===== src/rtl/dmi_jtag_access.sv =====
// rtl/dmi_jtag_access.sv - JTAG-side DMI access controller between the TAP DMI register and dtm_cdc
module dmi_jtag_access #(
    parameter int unsigned ABITS = 7,
    parameter int unsigned DBITS = 32
) (
    input  logic                   clk_i,
    input  logic                   rst_ni,
    input  logic                   capture_i,
    input  logic                   update_i,
    input  logic [ABITS+DBITS+1:0] dr_i,
    output logic [ABITS+DBITS+1:0] dr_o,
    input  logic                   dmireset_i,
    input  logic                   dmihardreset_i,
    output logic [1:0]             dmistat_o,
    output logic                   dmi_clear_o,
    output logic [ABITS+DBITS+1:0] dmi_req_o,
    output logic                   dmi_req_valid_o,
    input  logic                   dmi_req_ready_i,
    input  logic [DBITS+1:0]       dmi_resp_i,
    input  logic                   dmi_resp_valid_i,
    output logic                   dmi_resp_ready_o
);

    localparam logic [1:0] OP_READ   = 2'd1;
    localparam logic [1:0] OP_WRITE  = 2'd2;
    localparam logic [1:0] STAT_OK   = 2'd0;
    localparam logic [1:0] STAT_BUSY = 2'd3;

    typedef enum logic [1:0] {
        ST_IDLE = 2'd0,
        ST_REQ  = 2'd1,
        ST_WAIT = 2'd2
    } state_e;

    state_e                 r_state;
    state_e                 w_state_nxt;
    logic [ABITS-1:0]       r_addr;
    logic [ABITS-1:0]       w_addr_nxt;
    logic [DBITS-1:0]       r_data;
    logic [DBITS-1:0]       w_data_nxt;
    logic [1:0]             r_op;
    logic [1:0]             w_op_nxt;
    logic [1:0]             r_error;
    logic [1:0]             w_error_nxt;
    logic [ABITS+DBITS+1:0] r_dr;
    logic [ABITS+DBITS+1:0] w_dr_nxt;
    logic                   r_clear;
    logic                   w_clear_nxt;

    // Field views of the shifted-in DR and of the response
    logic [ABITS-1:0] w_upd_addr;
    logic [DBITS-1:0] w_upd_data;
    logic [1:0]       w_upd_op;
    logic [DBITS-1:0] w_resp_data;
    logic [1:0]       w_resp_code;
    logic             w_busy;
    logic [1:0]       w_err_eff;
    logic [1:0]       w_status;

    assign w_upd_addr  = dr_i[ABITS+DBITS+1:DBITS+2];
    assign w_upd_data  = dr_i[DBITS+1:2];
    assign w_upd_op    = dr_i[1:0];
    assign w_resp_data = dmi_resp_i[DBITS+1:2];
    assign w_resp_code = dmi_resp_i[1:0];
    assign w_busy      = (r_state != ST_IDLE);

    // A dmireset in the same cycle already counts as cleared for update/capture decisions
    assign w_err_eff   = dmireset_i ? STAT_OK : r_error;
    assign w_status    = (w_err_eff != STAT_OK) ? w_err_eff : (w_busy ? STAT_BUSY : STAT_OK);

    assign dr_o        = r_dr;
    assign dmistat_o   = r_error;
    assign dmi_clear_o = r_clear;
    assign dmi_req_o   = {r_addr, r_op, r_data};

    // State and data registers, all cleared asynchronously by trst_n
    always_ff @(posedge clk_i or negedge rst_ni) begin
        if (!rst_ni) begin
            r_state <= ST_IDLE;
            r_addr  <= '0;
            r_data  <= '0;
            r_op    <= '0;
            r_error <= '0;
            r_dr    <= '0;
            r_clear <= 1'b0;
        end else begin
            r_state <= w_state_nxt;
            r_addr  <= w_addr_nxt;
            r_data  <= w_data_nxt;
            r_op    <= w_op_nxt;
            r_error <= w_error_nxt;
            r_dr    <= w_dr_nxt;
            r_clear <= w_clear_nxt;
        end
    end

    // Next-state, handshake outputs and sticky-error update in priority order
    always_comb begin
        w_state_nxt      = r_state;
        w_addr_nxt       = r_addr;
        w_data_nxt       = r_data;
        w_op_nxt         = r_op;
        w_error_nxt      = r_error;
        w_dr_nxt         = r_dr;
        w_clear_nxt      = 1'b0;
        dmi_req_valid_o  = (r_state == ST_REQ);
        dmi_resp_ready_o = (r_state == ST_WAIT);

        if (dmihardreset_i) begin
            // Abort: anything in flight is dropped and dtm_cdc is told to flush
            w_state_nxt = ST_IDLE;
            w_error_nxt = STAT_OK;
            w_clear_nxt = 1'b1;
        end else begin
            if (capture_i) begin
                w_dr_nxt = {r_addr, r_data, w_status};
            end

            case (r_state)
                ST_IDLE: begin
                    if (update_i && (w_err_eff == STAT_OK) &&
                        ((w_upd_op == OP_READ) || (w_upd_op == OP_WRITE))) begin
                        w_addr_nxt  = w_upd_addr;
                        w_data_nxt  = w_upd_data;
                        w_op_nxt    = w_upd_op;
                        w_state_nxt = ST_REQ;
                    end
                end
                ST_REQ: begin
                    if (dmi_req_ready_i) begin
                        w_state_nxt = ST_WAIT;
                    end
                end
                ST_WAIT: begin
                    if (dmi_resp_valid_i) begin
                        w_state_nxt = ST_IDLE;
                        if (r_op == OP_READ) begin
                            w_data_nxt = w_resp_data;
                        end
                    end
                end
                default: begin
                    w_state_nxt = ST_IDLE;
                end
            endcase

            // The first error reported sticks until dmireset or dmihardreset
            if (dmireset_i) begin
                w_error_nxt = STAT_OK;
            end else if (w_busy && (update_i || capture_i) && (r_error == STAT_OK)) begin
                w_error_nxt = STAT_BUSY;
            end else if ((r_state == ST_WAIT) && dmi_resp_valid_i &&
                         (w_resp_code != STAT_OK) && (r_error == STAT_OK)) begin
                w_error_nxt = w_resp_code;
            end
        end
    end

endmodule


===== config.mk =====
export PLATFORM = asap7
export DESIGN_NAME = dmi_jtag_access
export DESIGN_NICKNAME = d
export VERILOG_FILES = /design/src/rtl/dmi_jtag_access.sv
export SDC_FILE = /design/constraint.sdc
export NUM_CORES = 1
export LEC_CHECK = 0
export ABC_AREA = 1
export BUFFER_PORTS_ARGS = -buffer_cell BUFx3_ASAP7_75t_R
export CAP_MARGIN = 10
export CORE_MARGIN = 1
export CORE_UTILIZATION = 25
export CORNER = WC
export DETAILED_ROUTE_END_ITERATION = 8
export MAX_ROUTING_LAYER = M5
export SYNTH_ARGS = -nofsm -noshare
export SYNTH_HDL_FRONTEND = slang
export SYNTH_SLANG_ARGS = --single-unit

===== constraint.sdc =====
# times in ps, capacitances in fF
create_clock -name clk_i -period 460 [get_ports clk_i]
set_input_delay 92 -clock clk_i [delete_from_list [all_inputs] [get_ports clk_i]]
set_output_delay 92 -clock clk_i [all_outputs]
set_load 5 [all_outputs]

===== asap7_excerpts/config.mk =====
# Excerpt of asap7/config.mk
# The design's config.mk overrides what is set with ?=.
export DONT_USE_CELLS          = *x1p*_ASAP7* *xp*_ASAP7*
export DONT_USE_CELLS          += SDF* ICG*
export IO_PLACER_H             ?= M4
export IO_PLACER_V             ?= M5
export PLACE_DENSITY ?= 0.60
export MIN_ROUTING_LAYER       ?= M2
export MIN_CLK_ROUTING_LAYER   ?= M4
export MAX_ROUTING_LAYER       ?= M7

===== asap7_excerpts/tech.lef =====
# Excerpt of asap7/lef/asap7_tech_1x_201209.lef
LAYER M1
  TYPE ROUTING ;
  DIRECTION VERTICAL ;
  PITCH 0.036 ;
  WIDTH 0.018 ;
END M1
LAYER M2
  TYPE ROUTING ;
  DIRECTION HORIZONTAL ;
  WIDTH 0.018 ;
  PITCH 0.045 0.036 ;
END M2
LAYER M3
  TYPE ROUTING ;
  DIRECTION VERTICAL ;
  PITCH 0.036 ;
  WIDTH 0.018 ;
END M3
LAYER M4
  TYPE ROUTING ;
  DIRECTION HORIZONTAL ;
  PITCH 0.048 ;
  WIDTH 0.024 ;
END M4
LAYER M5
  TYPE ROUTING ;
  DIRECTION VERTICAL ;
  PITCH 0.048 ;
  WIDTH 0.024 ;
END M5
LAYER M6
  TYPE ROUTING ;
  DIRECTION HORIZONTAL ;
  PITCH 0.064 ;
  WIDTH 0.032 ;
END M6
LAYER M7
  TYPE ROUTING ;
  DIRECTION VERTICAL ;
  PITCH 0.064 ;
  WIDTH 0.032 ;
  TYPE ROUTING ;
  DIRECTION VERTICAL ;
END M7
# Excerpt of asap7/lef/asap7sc7p5t_28_R_1x_220121a.lef
SITE asap7sc7p5t
  CLASS CORE ;
  SIZE 0.054 BY 0.270 ;
END asap7sc7p5t

===== asap7_excerpts/setRC.tcl =====
# Excerpt of asap7/setRC.tcl
# kohm/um and fF/um, for estimates until the routed wires are extracted.
set_layer_rc -layer M2 -resistance 4.62311E-02 -capacitance 1.84542E-01
set_layer_rc -layer M3 -resistance 3.63251E-02 -capacitance 1.53955E-01
set_layer_rc -layer M4 -resistance 2.03083E-02 -capacitance 1.89434E-01
set_layer_rc -layer M5 -resistance 1.93005E-02 -capacitance 1.71593E-01
set_layer_rc -layer M6 -resistance 1.18619E-02 -capacitance 1.76146E-01
set_layer_rc -layer M7 -resistance 1.25311E-02 -capacitance 1.47030E-01
set_wire_rc -signal -resistance 3.23151E-02 -capacitance 1.73323E-01
set_wire_rc -clock -resistance 5.13971E-02 -capacitance 1.44549E-01

===== asap7_excerpts/cells.lib =====
/* Excerpt of the cell library that the flow read, with its values unchanged. It holds, for a
   selection of cell families, the type with the most total area after synthesis (run 1). It also
   covers part of the worst setup path after layout (run 1). Some of that path's arcs have their
   delay table, with only the index points near the path's slews and loads. Units and nominal
   conditions, the same in each file, are given once. Everything else is left out. */
/* asap7/lib/NLDM/asap7sc7p5t_AO_RVT_SS_nldm_211120.lib.gz */
library (asap7sc7p5t_AO_RVT_SS_nldm_211120) {
  delay_model : table_lookup;
  capacitive_load_unit (1,ff);
  leakage_power_unit : "1pW";
  time_unit : "1ps";
  voltage_unit : "1V";
  input_threshold_pct_fall : 50;
  input_threshold_pct_rise : 50;
  nom_temperature : 100;
  nom_voltage : 0.63;
  output_threshold_pct_fall : 50;
  output_threshold_pct_rise : 50;
  slew_lower_threshold_pct_fall : 10;
  slew_lower_threshold_pct_rise : 10;
  slew_upper_threshold_pct_fall : 90;
  slew_upper_threshold_pct_rise : 90;
  operating_conditions (PVT_0P63V_100C) {
    process : 1;
    temperature : 100;
    voltage : 0.63;
  }
  cell (AO21x1_ASAP7_75t_R) {
    area : 0.08748;
    leakage_power () {
      value : 1595.57;
    }
    pin (Y) {
      direction : output;
      function : "(A1 * A2) + (B)";
    }
    pin (A1) {
      direction : input;
      capacitance : 0.514506;
      rise_capacitance : 0.514506;
      fall_capacitance : 0.50706;
    }
    pin (A2) {
      direction : input;
      capacitance : 0.528252;
      rise_capacitance : 0.528014;
      fall_capacitance : 0.528252;
    }
    pin (B) {
      direction : input;
      capacitance : 0.529141;
      rise_capacitance : 0.525341;
      fall_capacitance : 0.529141;
    }
  }
}
/* asap7/lib/NLDM/asap7sc7p5t_INVBUF_RVT_SS_nldm_220122.lib.gz */
library (asap7sc7p5t_INVBUF_RVT_SS_nldm_211120) {
  lu_table_template (delay_template_7x7_x1) {
    variable_1 : input_net_transition;
    variable_2 : total_output_net_capacitance;
  }
  cell (BUFx12f_ASAP7_75t_R) {
    area : 0.26244;
    pin (Y) {
      direction : output;
      function : "A";
      timing () {
        related_pin : "A";
        timing_sense : positive_unate;
        timing_type : combinational;
        cell_rise (delay_template_7x7_x1) {
          index_1 ("40, 80");
          index_2 ("23.04, 46.08, 92.16");
          values ( \
            "43.8158, 56.9376, 82.5666", \
            "53.2984, 66.4738, 92.1066" \
          );
        }
      }
    }
    pin (A) {
      direction : input;
      capacitance : 2.17579;
      rise_capacitance : 2.17579;
      fall_capacitance : 2.17482;
    }
  }
  cell (INVx2_ASAP7_75t_R) {
    area : 0.05832;
    pin (Y) {
      direction : output;
      function : "!A";
      timing () {
        related_pin : "A";
        timing_sense : negative_unate;
        timing_type : combinational;
        cell_rise (delay_template_7x7_x1) {
          index_1 ("40, 80, 160");
          index_2 ("1.44, 2.88, 5.76, 11.52");
          values ( \
            "19.1038, 26.0429, 36.1645, 54.5015", \
            "25.2373, 34.8508, 49.1032, 69.9361", \
            "33.0349, 46.119, 65.9546, 95.3076" \
          );
        }
      }
    }
    pin (A) {
      direction : input;
      capacitance : 1.10936;
      rise_capacitance : 1.10936;
      fall_capacitance : 1.10765;
    }
  }
}
/* asap7/lib/NLDM/asap7sc7p5t_SEQ_RVT_SS_nldm_220123.lib */
library (asap7sc7p5t_SEQ_RVT_SS_nldm_220123) {
  lu_table_template (delay_template_7x7) {
    variable_1 : input_net_transition;
    variable_2 : total_output_net_capacitance;
  }
  cell (DFFASRHQNx1_ASAP7_75t_R) {
    area : 0.37908;
    leakage_power () {
      value : 4004.39;
    }
    pin (QN) {
      direction : output;
      function : "IQN";
      timing () {
        related_pin : "CLK";
        timing_sense : non_unate;
        timing_type : rising_edge;
        cell_fall (delay_template_7x7) {
          index_1 ("20, 40, 80, 160");
          index_2 ("1.44, 2.88");
          values ( \
            "95.2297, 109.433", \
            "102.134, 116.347", \
            "113.186, 127.4", \
            "128.851, 143.06" \
          );
        }
      }
    }
    pin (CLK) {
      direction : input;
      capacitance : 0.433982;
      rise_capacitance : 0.433982;
      fall_capacitance : 0.433396;
    }
    pin (D) {
      direction : input;
      capacitance : 0.527811;
      rise_capacitance : 0.527811;
      fall_capacitance : 0.521693;
    }
    pin (RESETN) {
      direction : input;
      capacitance : 0.704025;
      rise_capacitance : 0.704025;
      fall_capacitance : 0.701066;
    }
    pin (SETN) {
      direction : input;
      capacitance : 1.02641;
      rise_capacitance : 1.02641;
      fall_capacitance : 1.0259;
    }
    ff (IQN,IQNN) {
      clear : "!SETN";
      clocked_on : "CLK";
      next_state : "!D";
      preset : "!RESETN";
    }
  }
}
/* asap7/lib/NLDM/asap7sc7p5t_SIMPLE_RVT_SS_nldm_211120.lib.gz */
library (asap7sc7p5t_SIMPLE_RVT_SS_nldm_211120) {
  lu_table_template (delay_template_7x7_x1) {
    variable_1 : input_net_transition;
    variable_2 : total_output_net_capacitance;
  }
  cell (AND3x1_ASAP7_75t_R) {
    area : 0.08748;
    leakage_power () {
      value : 1507.8;
    }
    pin (Y) {
      direction : output;
      function : "(A * B * C)";
    }
    pin (A) {
      direction : input;
      capacitance : 0.548668;
      rise_capacitance : 0.547046;
      fall_capacitance : 0.548668;
    }
    pin (B) {
      direction : input;
      capacitance : 0.511133;
      rise_capacitance : 0.511133;
      fall_capacitance : 0.501984;
    }
    pin (C) {
      direction : input;
      capacitance : 0.510343;
      rise_capacitance : 0.510343;
      fall_capacitance : 0.499426;
    }
  }
  cell (NOR2x2_ASAP7_75t_R) {
    area : 0.1458;
    pin (Y) {
      direction : output;
      function : "(!A * !B)";
      timing () {
        related_pin : "B";
        timing_sense : negative_unate;
        timing_type : combinational;
        cell_fall (delay_template_7x7_x1) {
          index_1 ("40, 80, 160");
          index_2 ("1.44, 2.88");
          values ( \
            "20.764, 25.9905", \
            "28.0662, 35.3628", \
            "38.5984, 48.7032" \
          );
        }
      }
    }
    pin (A) {
      direction : input;
      capacitance : 1.81013;
      rise_capacitance : 1.75854;
      fall_capacitance : 1.81013;
    }
    pin (B) {
      direction : input;
      capacitance : 1.92722;
      rise_capacitance : 1.92722;
      fall_capacitance : 1.9247;
    }
  }
}

* Cells and area after synthesis (run 1), for the excerpt's cell types
** Cells by type
- DFFASRHQNx1 :: count 87, area 32.980 sq um
- AO21x1 :: count 83, area 7.261 sq um
- AND3x1 :: count 73, area 6.386 sq um
- BUFx12f :: count 3, area 0.787 sq um
- INVx2 :: count 3, area 0.175 sq um
- types not in the excerpt (22) :: count 244, area 21.170 sq um
- all cells :: count 493, area 68.759 sq um

* Worst setup path after layout (run 1), arc by arc
Loads are pin plus wire capacitance. Wire resistance can move a delay away from a plain table lookup.
** Start of the path
- Path kind :: reg-to-output
- Clock arrival at the launching flip-flop :: 95.5 ps
** Arc by arc
- DFFASRHQNx1 :: pins CLK to QN, edges rise to fall, input wire delay 0.0 ps, input slew 41.0 ps, load 1.97 fF, cell delay 107.5 ps, arrival at the output 203.0 ps
- INVx2 :: pins A to Y, edges fall to rise, input wire delay 0.3 ps, input slew 51.4 ps, load 4.04 fF, cell delay 33.0 ps, arrival at the output 236.3 ps
- BUFx12f :: pins A to Y, edges rise to rise, input wire delay 0.1 ps, input slew 41.6 ps, load 27.23 fF, cell delay 44.4 ps, arrival at the output 280.7 ps
- NOR2x2 :: pins B to Y, edges rise to fall, input wire delay 1.2 ps, input slew 44.3 ps, load 2.53 fF, cell delay 25.6 ps, arrival at the output 307.5 ps
- BUFx3 :: pins A to Y, edges fall to fall, input wire delay 0.3 ps, input slew 27.7 ps, load 5.33 fF, cell delay 40.5 ps, arrival at the output 348.4 ps
** At the end point
- Arrival :: 349.1 ps
- Data required time :: 368.0 ps
- Setup slack :: 18.9 ps

==> results of run 1 <==
==> cells in the final DEF, fill, tap and decap left out, types with 3 or more instances in the layout <==
cell type	n
INVx2	5
BUFx2	17
INVx1	94
NAND2x1	7
NAND3x1	32
BUFx4	11
OAI21x1	35
NOR2x1	5
AND2x2	13
OR3x1	8
BUFx3	175
INVx3	3
AO21x1	83
AOI21x1	3
AND3x1	73
TIEHIx1	87
DFFASRHQNx1	87
==> flip-flops by register name, indices dropped and copies added, names as in the netlist <==
| register | count |
|---|---|
| dmi_clear_o | 1 |
| dmistat_o | 2 |
| dr_o | 41 |
| r_addr | 7 |
| r_data | 32 |
| r_op | 2 |
| r_state | 2 |
==> cell type report <==
class	instances	area, um2	share of cell area, %
flip-flops and latches	87	33.0	35.9
well taps	122	3.56	3.88
clock inverters	4	0.321	0.350
repair buffers	196	17.4	18.9
tie cells	87	3.81	4.15
clock buffers	12	1.40	1.53
multi-input cells	271	27.9	30.5
inverters	99	4.40	4.80
==> what timing repair did <==
action / CTS / global route
hold endpoints to repair: 1 / 0
endpoints found under the setup margin: 2 / 2
pin swaps: 0 / 1
setup buffers: 2 / 6
hold buffers: 1 / 0
resized for setup: 8 / 2
cloned: 0 / 1
==> routing by layer <==
layer  vias to the layer above  GRT usage, %
M5                           0          2.01
M6                           0             -
M7                           -             -
M4                          95          2.19
M3                         319          11.9
M1                        2023             -
M2                        2902          15.3
==> Yosys cell counts <==
master	instances	area, um2
NAND3x2	1	0.292
AND2x4	1	0.146
OR2x6	1	0.175
OAI21x1	35	4.08
AO31x2	1	0.233
BUFx3	1	0.0875
NOR2x1	6	0.525
OR4x1	1	0.102
AOI21x1	3	0.350
OR3x1	8	0.700
NAND2x1	7	0.612
INVx2	3	0.175
BUFx2	26	1.90
BUFx4f	1	0.117
TIEHIx1	1	0.0437
INVx1	96	4.20
AO21x1	83	7.26
BUFx6f	4	0.583
AOI22x1	2	0.292
BUFx12f	3	0.787
AND2x2	13	1.14
OA21x2	2	0.204
DFFASRHQNx1	87	33.0
NAND2x2	1	0.146
AND3x1	73	6.39
AO32x1	1	0.117
NAND3x1	32	5.13
==> metrics by stage <==
step	hold slack, ps	instance area (um2)	instances
2_1_floorplan	63.8	72.5	579
4_1_cts	16.3	91.1	871
6_report	16.1	91.8	878
3_3_place_gp	82.6	88.9	852
3_5_place_dp	83.2	88.9	852
5_1_grt	13.4	91.8	878
==> how the worst max path moves through the flow <==
stage	startpoint	endpoint	slack [ps]	depth (start not counted)
final	r_state[1]	dmi_req_valid_o	19	4
after global routing	r_state[1]	dmi_req_valid_o	-0.3	4
after CTS	r_state[1]	dmi_req_valid_o	-5	4
after detailed placement	r_state[0]	dmi_resp_ready_o	36	4
after global placement	r_state[0]	dmi_resp_ready_o	42	4
after floorplan	dmistat_o[1]	r_data[0]	69	8
==> cells by family after synthesis <==
family	count (synthesis)	share of synthesized area, %
flops	87	48.0
simple gates	144	22.3
compound gates	127	18.2
other cells	1	0.0636
buf+inv	134	11.4
==> power by group through the flow <==
stage | clock [uW] | sequential, uW | combinational, uW
2_1_floorplan | 0 | 244 | 208
3_3_place_gp | 0 | 247 | 309
3_5_place_dp | 0 | 247 | 310
4_1_cts | 112 | 242 | 312
5_1_grt | 117 | 245 | 323
6_report | 110 | 242 | 308
==> out/qor.yml, run 1 <==
crit_type: "reg2out"
rr_endpoint: "r_data[10]"
drc: 0
swShare_pct: 41.3
grt_pass1_wl_um: 2720
period_share_pct: 95.9
wl_m3_um: 828
grt_max_degree: 49
tightest_slew_ps: 199
dieArea_um2: 345
core_um2: 272
internal_power_uw: 386
clockPowerShare_pct: 16.6
end_kind: "output port"
p_leak_uw: 0.913
routedLengthm2_um: 769
synth_area_um2: 68.8
drt-initial-drc-count: 128
worstPathRequired_ps: 368
cp_max_fo: 33
cts.sinks: 87
power.switching_uw: 273
fillers: 1370
clk_path_buf_depth: 2
cts_tree: "done"
worst_setup_path_start_kind: "flop"
clk_latency_ps: 96
insertedDiodeCount: 0
dr_wl_m4_um: 155
detail_route.wl_per_cell_um: 2.09
hpwl_um: 1350
crit_slowest_cell: "DFFASRHQNx1"
rows: 61
max-vdd-ir-drop_uv: 2540
dieWidth_um: 18.6
fmax_ghz: 2.27
ys_seq_area_share_pct: 48.0
hold_viol_final: 0
grt_pass1_vias: 5036
port_buffers: 169
crit_chain: "INVx2 > BUFx12f > NOR2x2 > BUFx3"
outcome: "complete, no violations"
dr_total_vias: 5339
postSynthCellCount: 493
crit_family: "buffers and inverters"
relSlewSlack_pct: 37.7
routed_via_density: 6.08
clkTransAtPathRegs_ps: 44
yosysWarnings: 1
setup_slack_ps: 18.9
p_total_uw: 660
pwr-share-comb_pct: 46.8
postLayoutCoreUtil_pct: 33.7
drive_gt1_share_pct: 31.5
cts_made_buffers: 9
synth_cell_types: 27
worstPathArrival_ps: 349
wl_um: 1830
drv_slew: 0
setup_viol: 0
rrSetupSlack_ps: 29
routabilityCongestion: 0.566
maxUsedRoutingLayer: "M5"
cp_num_buf_inv: 3
post-route-min-period_ps: 441
grt.total_usage_pct: 8.30
cts-root-buf: "BUFx4"
seq_power_share_pct: 36.6
synth-seq-cells: 87
maxCapViolations: 0
worstHoldPathType: "in2async"
finClkSkew_ps: 6.51
firstDrtPassIters: 4
cpPeakStageDelay_ps: 108
initial_utilization_pct: 25.3
dp_slack_ps: 36.3
fin_nets: 834
syn2layout_area_growth_pct: 33.5
avgSynthCellArea_um2: 0.139
ctsHtreeMaxLevel: 3
fin_setup_tns_ps: 0
r2r_cells: 8
powerDensity_mw_per_mm2: 7190
grt_overflow: 0
ant_nets: 0
r2r_start: "r_state[1]"
num_io_pins: 170
die_height_um: 18.6
Power figures use the tool's default switching activity.
==> run 2, diff against run 1 <==
- CELL_PAD_IN_SITES_DETAIL_PLACEMENT: default -> 1
- CELL_PAD_IN_SITES_GLOBAL_PLACEMENT: default -> 1
- CORE_UTILIZATION: 25 -> 41
- PLACE_DENSITY_LB_ADDON: default -> 0.1
- SETUP_SLACK_MARGIN: default -> 30.0
==> run 2 against run 1 <==
  * Fmax is 3.5% higher
  * Register-to-register slack improved by 8 ps
  * Power rose by 0.36%
  * Critical path depth stayed put
  * Cell count is 3.0% lower
  * Critical path type unchanged
  * Clock skew rose by 0.80 ps
==> out/qor.yml, run 2 (synthesis gave the netlist of run 1 again) <==
worstPathRequired_ps: 368
grt_max_degree: 53
port_buffers: 169
pwr-share-comb_pct: 47.0
grt.total_usage_pct: 13.6
cp_num_buf_inv: 3
num_io_pins: 170
internal_power_uw: 387
crit_slowest_cell: "DFFASRHQNx1"
fin_nets: 836
syn2layout_area_growth_pct: 33.0
power.switching_uw: 274
final_common_cell: "BUFx3"
insertedDiodeCount: 0
fmax_ghz: 2.35
maxCapViolations: 0
postLayoutCoreUtil_pct: 55.8
drc: 0
dieArea_um2: 224
hold_viol_final: 0
dr_total_vias: 5520
drive_gt1_share_pct: 31.8
powerDensity_mw_per_mm2: 7240
routed_via_density: 6.48
wl_um: 1860
setup_viol: 0
seq_power_share_pct: 36.7
cts-root-buf: "BUFx4"
rows: 47
clkTransAtPathRegs_ps: 40
drv_slew: 0
rrSetupSlack_ps: 37
clockPowerShare_pct: 16.3
relSlewSlack_pct: 27.9
period_share_pct: 92.7
outcome: "complete, no violations"
cts.sinks: 87
ctsHtreeMaxLevel: 3
r2r_start: "r_state[1]"
cp_max_fo: 4
finClkSkew_ps: 7.31
max-vdd-ir-drop_uv: 1820
dieWidth_um: 15.0
grt_pass1_wl_um: 2960
clk_path_buf_depth: 2
initial_utilization_pct: 42.0
clk_latency_ps: 95
worst_setup_path_start_kind: "flop"
largest_reg_flops: 41
worstHoldPathCells: 2
r2r_cells: 7
cts_made_buffers: 9
tightest_slew_ps: 231
ant_nets: 0
layout.cells.non_filler: 852
firstDrtPassIters: 4
crit_type: "reg2out"
crit_family: "flip-flops"
placedCellCount: 825
crit_chain: "NAND2x2 > BUFx12f > INVx3 > BUFx6f"
worstPathArrival_ps: 334
end_kind: "output port"
grt_overflow: 0
cts_tree: "done"
worstHoldPathType: "in2reg"
fin_setup_tns_ps: 0
mostFrequentLayoutCells: "BUFx3, INVx1, DFFASRHQNx1, TIEHIx1, AO21x1"
fillers: 1237
crit_cells: 4
routabilityCongestion: 0.592
rsz0062_at_grt: "true"
cpPeakStageDelay_ps: 128
drt-initial-drc-count: 115
core_um2: 164
die_height_um: 15.0
grt_pass1_vias: 5639
min_from: "dmihardreset_i"
detail_route.wl_per_cell_um: 2.18
post-route-min-period_ps: 426
swShare_pct: 41.3
hpwl_um: 1340
p_leak_uw: 0.930
critPathLaunch: "r_state[0]"
run 2: cell count changes in the layout (fill, tap and decap cells not counted):
cell	change
BUFx2	+1
BUFx5	+1
BUFx3	-4
BUFx10	+1
INVx3	+1
BUFx6f	+2
BUFx4	+1
INVx1	-1
run 2: cell type report:
| cell class | instances | area (um2) | area share [%] |
|---|---|---|---|
| flip-flops and latches | 87 | 33.0 | 36.1 |
| multi-input cells | 271 | 27.9 | 30.6 |
| repair buffers | 198 | 17.8 | 19.5 |
| inverters | 99 | 4.43 | 4.85 |
| tie cells | 87 | 3.81 | 4.16 |
| well taps | 94 | 2.74 | 3.00 |
| clock buffers | 12 | 1.40 | 1.53 |
| clock inverters | 4 | 0.321 | 0.351 |
run 2: power by group through the flow:
stage                     clock network [uW]  registers, uW  logic [uW]
final                                    108            243         311
after global routing                     115            246         326
after CTS                                109            243         314
after detailed placement                   0            248         311
after global placement                     0            247         308
after floorplan                            0            244         208
run 2: layer usage:
metal  up-vias  global-route usage, %  routed length (um)  share of wire (%)
M2        3041                   22.0                 669                 36
M5           0                   4.05                  99                5.3
M7           -                      -                   0                  0
M1        2027                      -                   -                  -
M3         339                   22.0                 942                 51
M4         113                   2.93                 149                8.0
M6           0                      -                   0                  0
run 2: timing repair:
item,CTS,global route
pin swaps,1,0
setup endpoints to repair,2,36
hold endpoints to repair,1,0
hold buffers,1,0
gates resized for setup,13,5
setup buffers,7,1
gates cloned,2,0
run 2: final timing paths:
| kind | end |
|---|---|
| worst min-delay path | dmi_clear_o |
| worst max-delay path | dmi_resp_ready_o |
| worst min register to register | r_data[12] |
| worst max register to register | dmistat_o[1] |
| min in group asynchronous | dmistat_o[0] |
| max in group asynchronous | r_data[31] |
run 2: through the flow:
step                worst slack [ps]  power, uW  hold slack (ps)  instance area [um2]
global route                    19.5        686             13.3                 91.4
finish                          33.8        662             22.8                 91.4
floorplan                       68.8        452             63.8                 72.5
CTS                             21.5        666             18.8                 91.2
global placement                61.8        555             82.8                 88.2
detailed placement              56.6        559             82.8                 88.2
